===== src/rtl/stacker_pkg.sv =====
// rtl/stacker_pkg.sv - shared types and widths for the block-stacker game sequencer
//
// Contents:
//   state_t    game FSM encoding (IDLE, SPAWN, MOVE, CHECK, COMMIT, GAME_OVER, WIN)
//   dir_t      moving block direction (DIR_L, DIR_R)
//   POS_W      pixel position width
//   SIZE_W     block size / level width
//   OV_W       widened overlap arithmetic width (keeps max/min/span free of wrap)
//   max_ov / min_ov  overlap helpers

package stacker_pkg;

   localparam int POS_W  = 9;
   localparam int SIZE_W = 4;
   localparam int OV_W   = 10;

   typedef enum logic [2:0] {
      IDLE      = 3'd0,
      SPAWN     = 3'd1,
      MOVE      = 3'd2,
      CHECK     = 3'd3,
      COMMIT    = 3'd4,
      GAME_OVER = 3'd5,
      WIN       = 3'd6
   } state_t;

   typedef enum logic {
      DIR_L = 1'b0,
      DIR_R = 1'b1
   } dir_t;

   function automatic logic [OV_W-1:0] max_ov(input logic [OV_W-1:0] a, input logic [OV_W-1:0] b);
      return (a > b) ? a : b;
   endfunction

   function automatic logic [OV_W-1:0] min_ov(input logic [OV_W-1:0] a, input logic [OV_W-1:0] b);
      return (a < b) ? a : b;
   endfunction

endpackage


===== src/rtl/stacker_step_timer.sv =====
// rtl/stacker_step_timer.sv - step period counter with freeze and one-cycle step pulse
//
// Ports:
//   clk     in   system clock
//   resetn  in   synchronous active-low reset
//   clear   in   force the counter back to 0
//   en      in   count enable; low freezes the counter
//   period  in   cycles per step (values below 1 behave as 1)
//   step    out  high for the enabled cycle in which the count reaches period-1

module stacker_step_timer #(
   parameter int CNT_W = 32
) (
   input  logic             clk,
   input  logic             resetn,
   input  logic             clear,
   input  logic             en,
   input  logic [CNT_W-1:0] period,
   output logic             step
);

   logic [CNT_W-1:0] cnt_q;
   logic [CNT_W-1:0] cnt_d;
   logic [CNT_W-1:0] last;

   // Period 0 would underflow; treat it as a step every enabled cycle.
   assign last = (period == '0) ? '0 : period - CNT_W'(1);

   always_comb begin
      cnt_d = cnt_q;
      step  = 1'b0;
      if (clear) begin
         cnt_d = '0;
      end else if (en) begin
         // >= rather than == so a shortened period never lets the count run away.
         if (cnt_q >= last) begin
            step  = 1'b1;
            cnt_d = '0;
         end else begin
            cnt_d = cnt_q + CNT_W'(1);
         end
      end
   end

   always_ff @(posedge clk) begin
      if (!resetn) begin
         cnt_q <= '0;
      end else begin
         cnt_q <= cnt_d;
      end
   end

endmodule


===== src/rtl/stack_game_ctrl.sv =====
// rtl/stack_game_ctrl.sv - block-stacker game sequencer (move, stop, overlap trim, level/win/miss)
//
// Optional feature macro: SPEEDUP_EN (step period = MOVE_DIV >> (level-1), floor 1 cycle);
// undefined, the step period is a constant MOVE_DIV.
//
// Ports:
//   clk, resetn            clock, synchronous active-low reset
//   start                  1-cycle pulse, begins a game from IDLE/GAME_OVER/WIN
//   stop_btn               synchronised stop level; rising edge stops the block in MOVE
//   draw_ack / draw_req    handshake with the downstream drawer
//   cur_start/end/size     moving block (px inclusive, units)
//   prev_start/end/size    last committed block (px inclusive, units)
//   level                  committed rows so far
//   game_over, win         state flags

module stack_game_ctrl
   import stacker_pkg::*;
#(
   parameter int unsigned X_MAX     = 160,
   parameter int unsigned UNIT_W    = 8,
   parameter int unsigned INIT_SIZE = 4,
   parameter int unsigned LEVELS    = 10,
   parameter int unsigned MOVE_DIV  = 500000
) (
   input  logic              clk,
   input  logic              resetn,
   input  logic              start,
   input  logic              stop_btn,
   input  logic              draw_ack,
   output logic              draw_req,
   output logic [POS_W-1:0]  cur_start,
   output logic [POS_W-1:0]  cur_end,
   output logic [SIZE_W-1:0] cur_size,
   output logic [POS_W-1:0]  prev_start,
   output logic [POS_W-1:0]  prev_end,
   output logic [SIZE_W-1:0] prev_size,
   output logic [SIZE_W-1:0] level,
   output logic              game_over,
   output logic              win
);

   localparam int unsigned INIT_PX    = INIT_SIZE * UNIT_W;
   localparam int unsigned INIT_START = ((X_MAX - INIT_PX) / 2 / UNIT_W) * UNIT_W;

   localparam logic [POS_W-1:0]  X_LAST_P     = POS_W'(X_MAX - 1);
   localparam logic [POS_W-1:0]  UNIT_P       = POS_W'(UNIT_W);
   localparam logic [POS_W-1:0]  INIT_START_P = POS_W'(INIT_START);
   localparam logic [POS_W-1:0]  INIT_END_P   = POS_W'(INIT_START + INIT_PX - 1);
   localparam logic [SIZE_W-1:0] INIT_SIZE_S  = SIZE_W'(INIT_SIZE);
   localparam logic [SIZE_W-1:0] LEVELS_S     = SIZE_W'(LEVELS);
   localparam logic [31:0]       MOVE_DIV_L   = 32'(MOVE_DIV);

   state_t             state_q,      state_d;
   dir_t               dir_q,        dir_d;
   logic               stop_prev_q,  stop_prev_d;
   logic               draw_req_q,   draw_req_d;
   logic [POS_W-1:0]   cur_start_q,  cur_start_d;
   logic [POS_W-1:0]   cur_end_q,    cur_end_d;
   logic [SIZE_W-1:0]  cur_size_q,   cur_size_d;
   logic [POS_W-1:0]   prev_start_q, prev_start_d;
   logic [POS_W-1:0]   prev_end_q,   prev_end_d;
   logic [SIZE_W-1:0]  prev_size_q,  prev_size_d;
   logic [SIZE_W-1:0]  level_q,      level_d;

   logic               stop_edge;
   logic               step;
   logic               timer_clear;
   logic               timer_en;
   logic               draw_set;
   logic [31:0]        period;

   logic [OV_W-1:0]    ov_start;
   logic [OV_W-1:0]    ov_end;
   logic [OV_W-1:0]    ov_span;
   logic               ov_hit;
   logic [SIZE_W-1:0]  ov_size;
   logic [SIZE_W-1:0]  level_inc;

   assign stop_edge = stop_btn & ~stop_prev_q;

`ifdef SPEEDUP_EN
   logic [31:0] period_shift;
   assign period_shift = MOVE_DIV_L >> (level_q - SIZE_W'(1));
   assign period       = (period_shift == 32'd0) ? 32'd1 : period_shift;
`else
   assign period = MOVE_DIV_L;
`endif

   // Counter runs only in MOVE and holds while the drawer owes an ack.
   assign timer_en = (state_q == MOVE) && !draw_req_q;

   stacker_step_timer #(.CNT_W(32)) u_step_timer (
      .clk    (clk),
      .resetn (resetn),
      .clear  (timer_clear),
      .en     (timer_en),
      .period (period),
      .step   (step)
   );

   // cur/prev are stable across CHECK and COMMIT, so the overlap is combinational
   // and used by both states without extra storage.
   assign ov_start  = max_ov({1'b0, cur_start_q}, {1'b0, prev_start_q});
   assign ov_end    = min_ov({1'b0, cur_end_q},   {1'b0, prev_end_q});
   assign ov_hit    = (ov_start <= ov_end);
   assign ov_span   = ov_end - ov_start + OV_W'(1);
   assign ov_size   = SIZE_W'(ov_span / OV_W'(UNIT_W));
   assign level_inc = level_q + SIZE_W'(1);

   always_comb begin
      state_d      = state_q;
      dir_d        = dir_q;
      stop_prev_d  = stop_btn;
      cur_start_d  = cur_start_q;
      cur_end_d    = cur_end_q;
      cur_size_d   = cur_size_q;
      prev_start_d = prev_start_q;
      prev_end_d   = prev_end_q;
      prev_size_d  = prev_size_q;
      level_d      = level_q;
      draw_set     = 1'b0;
      timer_clear  = 1'b0;

      case (state_q)
         IDLE, GAME_OVER, WIN: begin
            if (start) begin
               prev_start_d = INIT_START_P;
               prev_end_d   = INIT_END_P;
               prev_size_d  = INIT_SIZE_S;
               cur_size_d   = INIT_SIZE_S;
               level_d      = SIZE_W'(1);
               state_d      = SPAWN;
            end
         end

         SPAWN: begin
            cur_start_d = '0;
            cur_end_d   = POS_W'(cur_size_q) * UNIT_P - POS_W'(1);
            dir_d       = DIR_R;
            timer_clear = 1'b1;
            draw_set    = 1'b1;
            state_d     = MOVE;
         end

         MOVE: begin
            // A stop in the same cycle as a step discards the step.
            if (stop_edge) begin
               state_d = CHECK;
            end else if (step) begin
               draw_set = 1'b1;
               if (dir_q == DIR_R) begin
                  if (cur_end_q == X_LAST_P) begin
                     dir_d       = DIR_L;
                     cur_start_d = cur_start_q - UNIT_P;
                     cur_end_d   = cur_end_q - UNIT_P;
                  end else begin
                     cur_start_d = cur_start_q + UNIT_P;
                     cur_end_d   = cur_end_q + UNIT_P;
                  end
               end else begin
                  if (cur_start_q == '0) begin
                     dir_d       = DIR_R;
                     cur_start_d = cur_start_q + UNIT_P;
                     cur_end_d   = cur_end_q + UNIT_P;
                  end else begin
                     cur_start_d = cur_start_q - UNIT_P;
                     cur_end_d   = cur_end_q - UNIT_P;
                  end
               end
            end
         end

         CHECK: begin
            if (ov_hit) begin
               state_d = COMMIT;
            end else begin
               draw_set = 1'b1;
               state_d  = GAME_OVER;
            end
         end

         COMMIT: begin
            prev_start_d = ov_start[POS_W-1:0];
            prev_end_d   = ov_end[POS_W-1:0];
            prev_size_d  = ov_size;
            cur_size_d   = ov_size;
            level_d      = level_inc;
            draw_set     = 1'b1;
            state_d      = (level_inc == LEVELS_S) ? WIN : SPAWN;
         end

         default: begin
            state_d = IDLE;
         end
      endcase

      // Set-dominant: an ack only clears when nothing new was posted this cycle.
      draw_req_d = draw_set | (draw_req_q & ~draw_ack);
   end

   always_ff @(posedge clk) begin
      if (!resetn) begin
         state_q      <= IDLE;
         dir_q        <= DIR_R;
         stop_prev_q  <= 1'b0;
         draw_req_q   <= 1'b0;
         cur_start_q  <= '0;
         cur_end_q    <= '0;
         cur_size_q   <= '0;
         prev_start_q <= '0;
         prev_end_q   <= '0;
         prev_size_q  <= '0;
         level_q      <= '0;
      end else begin
         state_q      <= state_d;
         dir_q        <= dir_d;
         stop_prev_q  <= stop_prev_d;
         draw_req_q   <= draw_req_d;
         cur_start_q  <= cur_start_d;
         cur_end_q    <= cur_end_d;
         cur_size_q   <= cur_size_d;
         prev_start_q <= prev_start_d;
         prev_end_q   <= prev_end_d;
         prev_size_q  <= prev_size_d;
         level_q      <= level_d;
      end
   end

   assign draw_req   = draw_req_q;
   assign cur_start  = cur_start_q;
   assign cur_end    = cur_end_q;
   assign cur_size   = cur_size_q;
   assign prev_start = prev_start_q;
   assign prev_end   = prev_end_q;
   assign prev_size  = prev_size_q;
   assign level      = level_q;
   assign game_over  = (state_q == GAME_OVER);
   assign win        = (state_q == WIN);

endmodule


===== config.mk =====
export PLATFORM = asap7
export DESIGN_NAME = stack_game_ctrl
export DESIGN_NICKNAME = d
export VERILOG_FILES = /design/src/rtl/stacker_pkg.sv /design/src/rtl/stacker_step_timer.sv /design/src/rtl/stack_game_ctrl.sv
export SDC_FILE = /design/constraint.sdc
export NUM_CORES = 1
export LEC_CHECK = 0
export BUFFER_PORTS_ARGS = -buffer_cell BUFx2_ASAP7_75t_R
export CORE_ASPECT_RATIO = 1.4
export CORE_MARGIN = 0.75
export CORE_UTILIZATION = 45
export CORNER = TC
export DETAILED_ROUTE_END_ITERATION = 7
export PLACE_DENSITY = 0.66
export SYNTH_ARGS = -nofsm -noshare
export SYNTH_HDL_FRONTEND = slang
export SYNTH_SLANG_ARGS = --single-unit

===== constraint.sdc =====
# times in ps, capacitances in fF
create_clock -name clk -period 740 [get_ports clk]
set_input_delay 111 -clock clk [delete_from_list [all_inputs] [get_ports clk]]
set_output_delay 111 -clock clk [all_outputs]
set_load 1 [all_outputs]

==> results.sh, run 1 <==
export IMPL_status="finished, final reports clean"
export IMPL_tightest_slew_ps=134
export IMPL_cp_data_required_time_ps=797
export IMPL_drive_gt1_share_pct=40.0
export IMPL_postCtsSetupBuffers=0
export IMPL_p_leak_nw=66.9
export IMPL_multi_input_area_um2=43.6
export IMPL_wire_per_inst_um=2.21
export IMPL_die_area_um2=190
export IMPL_num_rows=53
export IMPL_worstPathMaxFanout=9
export IMPL_grt_overflow_total=0
export IMPL_diodes=0
export IMPL_gp_congestion=0.610
export IMPL_yosys_warnings=1
export IMPL_synthesis_area_um2=67.7
export IMPL_design_area_um2=73.7
export IMPL_yosysUniqueCellTypes=45
export IMPL_startpoint_type="flip-flop"
export IMPL_max_vdd_ir_drop_mv=4.92
export IMPL_cts_hold_buf=0
export IMPL_die_y_um=16.0
export IMPL_synthFlopType="DFFHQNx1"
export IMPL_wirelength_mm=1.55
export IMPL_area_delta_synth_final_pct=8.85
export IMPL_register_area_um2=18.7
export IMPL_clk_pin_slew_ps=22
export IMPL_start_util_pct=45.9
export IMPL_fin_crit_sh_pct=77.9
export IMPL_drc=0
export IMPL_async_flop_share_pct=0
export IMPL_grt_pass1_wl_mm=2.38
export IMPL_grt_start_max_net_pins=28
export IMPL_port_buffers=52
export IMPL_final_cells=704
export IMPL_layout_nets=601
export IMPL_fmax_mhz=1730
export IMPL_synthCells=563
export IMPL_worstSetupPathType="reg2reg"
export IMPL_powerDensity_nw_per_um2=10900
export IMPL_routed_via_density=7.32
export IMPL_tns_ps=0
export IMPL_cts_root_buf="BUFx4"
export IMPL_drv_slew=0
export IMPL_placedInstanceArea_um2=72.1
export IMPL_worstSkewPairLatency_ps=63
export IMPL_final_core_util_pct=49.9
export IMPL_coreArea_um2=148
export IMPL_ioPinCount=56
export IMPL_cp_arrival_ps=634
export IMPL_synth_seq_area_share_pct=27.6
export IMPL_hold_path_class="reg2reg"
export IMPL_postSynthAreaPerCell_um2=0.120
export IMPL_hold_ws_ps=54.5
export IMPL_clock_path_buffers=2
export IMPL_drt_antenna_violating_nets=0
export IMPL_fin_skew_ps=4.79
export IMPL_setup_violations=0
export IMPL_post_cts_resize_count=0
export IMPL_drt_iter0_drc=149
export IMPL_dp_slack_ps=177
export IMPL_rsz0062_at_grt="false"
export IMPL_die_width_um=11.9
export IMPL_max_cap_violations=0
export IMPL_cts_buffers=9
export IMPL_dp_cells=689
export IMPL_htreeDepth=3
export IMPL_synth_seq_cells=64
export IMPL_grt_pass1_vias=4743
export IMPL_final_min_clock_period_ps=577
export IMPL_tritoncts="done"
export IMPL_vias=5155
export IMPL_p_total_uw=805
export IMPL_numClockSinks=64
export IMPL_grtUsageTotal_pct=9.97
export IMPL_dp_hpwl_mm=1.22
export IMPL_end_kind="flip-flop"
export IMPL_firstDrtPassIters=4
export IMPL_n_fill_cell=827
export IMPL_relSlewSlack_pct=58.0
export IMPL_fin_ws_ps=163
export IMPL_final_hold_violation_count=0
-- layout by cell type (no fill, tap or decap), types with 14 or more instances in the layout --
master    count
AO21x1       38
INVx1        52
NOR2x1       21
XNOR2x2      19
DFFHQNx1     64
NAND2x1      36
OA211x2      14
OR3x1        22
AND2x2       47
OA21x2       45
AND3x1       37
BUFx2        53
-- Yosys cell counts, drive strengths merged (7+ instances only) --
library cell  number  share of area, %
AND4               8               1.2
BUF               34               3.8
AND2              47               6.1
XNOR2             19               4.5
AO32              12               2.1
OA21              45               6.8
AO21              38               4.9
DFFHQN            64                28
AOI211             7               1.8
XOR2               8               1.9
NAND2             37               4.9
INV               61               4.2
OR2               13               1.7
OR3               23               3.0
AND3              39               5.2
OA211             14               2.4
AO22               7               1.4
NOR2              21               2.7
AO221             10               2.2
-- cell families (layout without fill, tap and decap cells) --
group | Yosys count | in the layout | synth area share (%)
simple gates | 207 | 207 | 28.2
compound gates | 162 | 162 | 28.2
buf+inv | 95 | 128 | 7.93
flops | 64 | 64 | 27.6
xor+xnor | 27 | 27 | 6.40
fa+ha+maj | 7 | 7 | 1.57
other cells | 1 | 3 | 0.0646
-- cell type report --
type | count | area share, %
Clock buffer | 13 | 1.94
Clock inverter | 2 | 0.198
Inverter | 61 | 3.82
Multi-Input combinational cell | 403 | 59.2
Sequential cell | 64 | 25.3
Tap cell | 106 | 4.20
Tie cell | 3 | 0.178
Timing Repair Buffer | 52 | 5.15
-- power by group --
part	switching [mW]	internal, mW	leakage, nW
clock network	0.0372	0.0347	1.88
logic	0.298	0.281	50.9
registers	0.0265	0.128	14.1
total	0.362	0.443	66.9
-- registers in the layout, summed over array words and instances (netlist names) --
| register | cells |
|---|---|
| draw_req | 1 |
| prev_start | 9 |
| dir_q | 1 |
| prev_size | 4 |
| stop_prev_q | 1 |
| level | 4 |
| cur_start | 6 |
| prev_end | 9 |
| cur_end | 7 |
| u_step_timer.cnt_q | 19 |
| state_q | 3 |
-- worst paths after layout --
check                              start                endpoint  slack [ps]  cells past startpoint
setup / recovery            cur_start[8]            prev_size[3]         163                     16
setup reg to reg            cur_start[8]            prev_size[3]         163                     16
hold / removal    u_step_timer.cnt_q[18]  u_step_timer.cnt_q[18]          54                      1
hold reg to reg   u_step_timer.cnt_q[18]  u_step_timer.cnt_q[18]          54                      1
-- worst max-delay path: stages (launching register included) --
cell,delay [ps]
DFFHQNx1,79
AND2x2,31
OA21x2,25
AND3x1,38
AOI221x1,58
OR3x1,57
AOI21x1,22
INVx2,16
AND2x2,30
AO21x1,24
AO21x1,22
AOI22x1,22
FAx1,26
XNOR2x2,34
XNOR2x2,34
AO32x1,30
AND2x2,20
-- metal layers --
metal,routed length (µm),global-route usage [%],vias up,part of all wire [%]
M6,0,0,0,0
M5,40,2.42,0,2.6
M3,866,22.8,281,56
M1,-,-,2033,-
M4,125,2.84,46,8.0
M7,0,0,-,0
M2,521,19.6,2795,34
(Power assumes the default switching activity.)
==> run 2: changes to the inputs <==
--- a/config.mk
+++ b/config.mk
@@ -11,7 +11,7 @@
 export CORE_UTILIZATION = 45
 export CORNER = TC
 export DETAILED_ROUTE_END_ITERATION = 7
-export PLACE_DENSITY = 0.66
+export PLACE_DENSITY = 0.68
 export SYNTH_ARGS = -nofsm -noshare
 export SYNTH_HDL_FRONTEND = slang
 export SYNTH_SLANG_ARGS = --single-unit
==> constraint.sdc (replaced) <==
# times in ps, capacitances in fF
create_clock -name clk -period 470 [get_ports clk]
set_input_delay 70.5 -clock clk [delete_from_list [all_inputs] [get_ports clk]]
set_output_delay 70.5 -clock clk [all_outputs]
set_load 1 [all_outputs]
==> run 2 against run 1 <==
Fmax up 19%. Design area increased by 13%. Sequential power is 43% higher. Largest power group unchanged. Total power increased by 86%. First-iteration DRC count increased by 9.4%. Critical endpoint unchanged. The run now ends with setup timing unresolved. Sequential cell count unchanged. Worst setup slack worse by 180 ps.
==> results.sh, run 2 (synthesized netlist as in run 1, its figures left out) <==
export IMPL_wl_m2_um=539
export IMPL_wl_m3_um=921
export IMPL_vias=5692
export IMPL_area_delta_synth_final_pct=22.9
export IMPL_wl_m4_um=121
export IMPL_dp_cells=783
export IMPL_layout_nets=700
export IMPL_cts_root_buf="BUFx4"
export IMPL_tns_ps=-22.9
export IMPL_slowest_stage="DFFHQNx1"
export IMPL_drc=0
export IMPL_most_common_layout_cells="BUFx3, DFFHQNx1, BUFx2, INVx1"
export IMPL_cp_arrival_ps=545
export IMPL_final_hold_violation_count=0
export IMPL_drt_iter0_drc=163
export IMPL_htreeDepth=3
export IMPL_grt_overflow_total=0
export IMPL_wirelength_mm=1.63
export IMPL_die_area_um2=190
export IMPL_grt_pass1_vias=5375
export IMPL_grtUsageTotal_pct=10.5
export IMPL_cts_buffers=9
export IMPL_drv_slew=0
export IMPL_path_cells="XNOR2x2 > OA211x2 > INVx2 > AO32x1 > OR3x2 > AOI21x1 > INVx2 > AND2x4 > AO21x1 > AO21x1 > AOI22x1 > FAx1 > XNOR2x2 > XNOR2x2 > AO32x1 > AND2x2"
export IMPL_clk_pin_slew_ps=21
export IMPL_fin_skew_ps=4.17
export IMPL_num_rows=53
export IMPL_drt_antenna_violating_nets=0
export IMPL_fin_crit_sh_pct=104
export IMPL_grt_start_max_net_pins=28
export IMPL_violations="setup timing"
export IMPL_dp_hpwl_mm=1.31
export IMPL_worstSetupPathType="reg2reg"
export IMPL_fin_ws_ps=-16.5
export IMPL_largest_register_ff_count=19
export IMPL_top_register="u_step_timer.cnt_q"
export IMPL_cp_data_required_time_ps=528
export IMPL_coreArea_um2=148
export IMPL_powerDensity_nw_per_um2=18000
export IMPL_fmax_mhz=2060
export IMPL_port_buffers=52
export IMPL_tightest_slew_ps=119
export IMPL_die_y_um=16.0
export IMPL_gp_congestion=0.633
export IMPL_wire_per_inst_um=2.02
export IMPL_max_vdd_ir_drop_mv=8.88
export IMPL_p_leak_nw=83.9
export IMPL_setup_violations=2
export IMPL_drive_gt1_share_pct=49.7
export IMPL_design_area_um2=83.2
export IMPL_die_width_um=11.9
export IMPL_final_cells=804
export IMPL_diodes=0
export IMPL_worstSkewPairLatency_ps=62
export IMPL_routed_via_density=7.08
export IMPL_start_util_pct=45.9
export IMPL_n_fill_cell=841
export IMPL_worstPathMaxFanout=5
export IMPL_crit_top_cell="XNOR2x2"
export IMPL_tritoncts="done"
export IMPL_final_min_clock_period_ps=487
export IMPL_firstDrtPassIters=4
export IMPL_relSlewSlack_pct=62.7
export IMPL_max_cap_violations=0
export IMPL_hold_path_class="in2reg"
export IMPL_startpoint_type="flip-flop"
export IMPL_final_common_cell="BUFx3"
export IMPL_p_total_mw=1.50
export IMPL_rsz0062_at_grt="true"
export IMPL_end_kind="flip-flop"
export IMPL_hold_ws_ps=29.0
export IMPL_placedInstanceArea_um2=80.8
export IMPL_clock_path_buffers=2
export IMPL_grt_pass1_wl_mm=2.54
export IMPL_status="finished, violations left"
export IMPL_ioPinCount=56
export IMPL_max_stage_delay_ps=65
export IMPL_numClockSinks=64
-- run 2: cell count changes in the layout (fill, tap and decap cells not counted), sizes merged --
cell	change
BUF	+101
INV	-1
-- run 2: critical path, delay by kind of cell (launching register included) --
kind | cells | cell delay (ps)
AO/OA/AOI/OAI | 7 | 183
XOR/XNOR | 3 | 102
adder cells (fa/ha/maj) | 1 | 22
buffers and inverters | 2 | 24
flip-flops | 1 | 65
AND/OR/NAND/NOR | 3 | 86
-- run 2: report_power, final --
group | switching, mW | internal [mW]
sequential | 0.0206 | 0.201
clock | 0.0590 | 0.0615
combinational | 0.535 | 0.618
total | 0.614 | 0.881
-- run 2: final cells by class --
type	count	area (µm²)	share of cell area [%]
sequential	64	18.7	22.4
tie	3	0.131	0.158
clock inverter	1	0.0729	0.0877
timing repair buffer	151	12.7	15.3
clock buffer	15	1.66	2.00
multi-input combinational	403	44.0	52.9
inverter	61	2.83	3.40
tap	106	3.09	3.72
-- run 2: final timing paths --
kind	start	endpoint	slack, ps	cells past startpoint
setup / recovery	cur_end[8]	prev_size[3]	-17	16
hold / removal	stop_btn	stop_prev_q	29	2
setup reg to reg	cur_end[8]	prev_size[3]	-17	16
hold reg to reg	u_step_timer.cnt_q[18]	u_step_timer.cnt_q[18]	54	1
-- run 2: repair_timing --
| action | 4_1_cts | 5_1_grt |
|---|---|---|
| setup endpoints to repair | 2 | 2 |
| gates resized for setup | 5 | 1 |
| setup buffers | 3 | 2 |
| hold buffers | 0 | 0 |
| pin swaps | 4 | 1 |
-- run 2: metrics by stage --
step	util [%]	setup slack (ps)
4_1_cts	56.2	-13.2
3_3_place_gp	54.7	-19.8
2_1_floorplan	-	-41.1
3_5_place_dp	54.7	-24.6
5_1_grt	56.3	-25.4
6_report	56.3	-16.5
-- run 2: routing by layer --
metal | part of all wire [%] | global-route usage [%] | up-vias
M2 | 33 | 21.0 | 3094
M1 | - | - | 2232
M4 | 7.4 | 2.00 | 54
M7 | 0 | 0 | -
M6 | 0 | 0 | 0
M5 | 2.6 | 2.63 | 0
M3 | 57 | 24.6 | 312
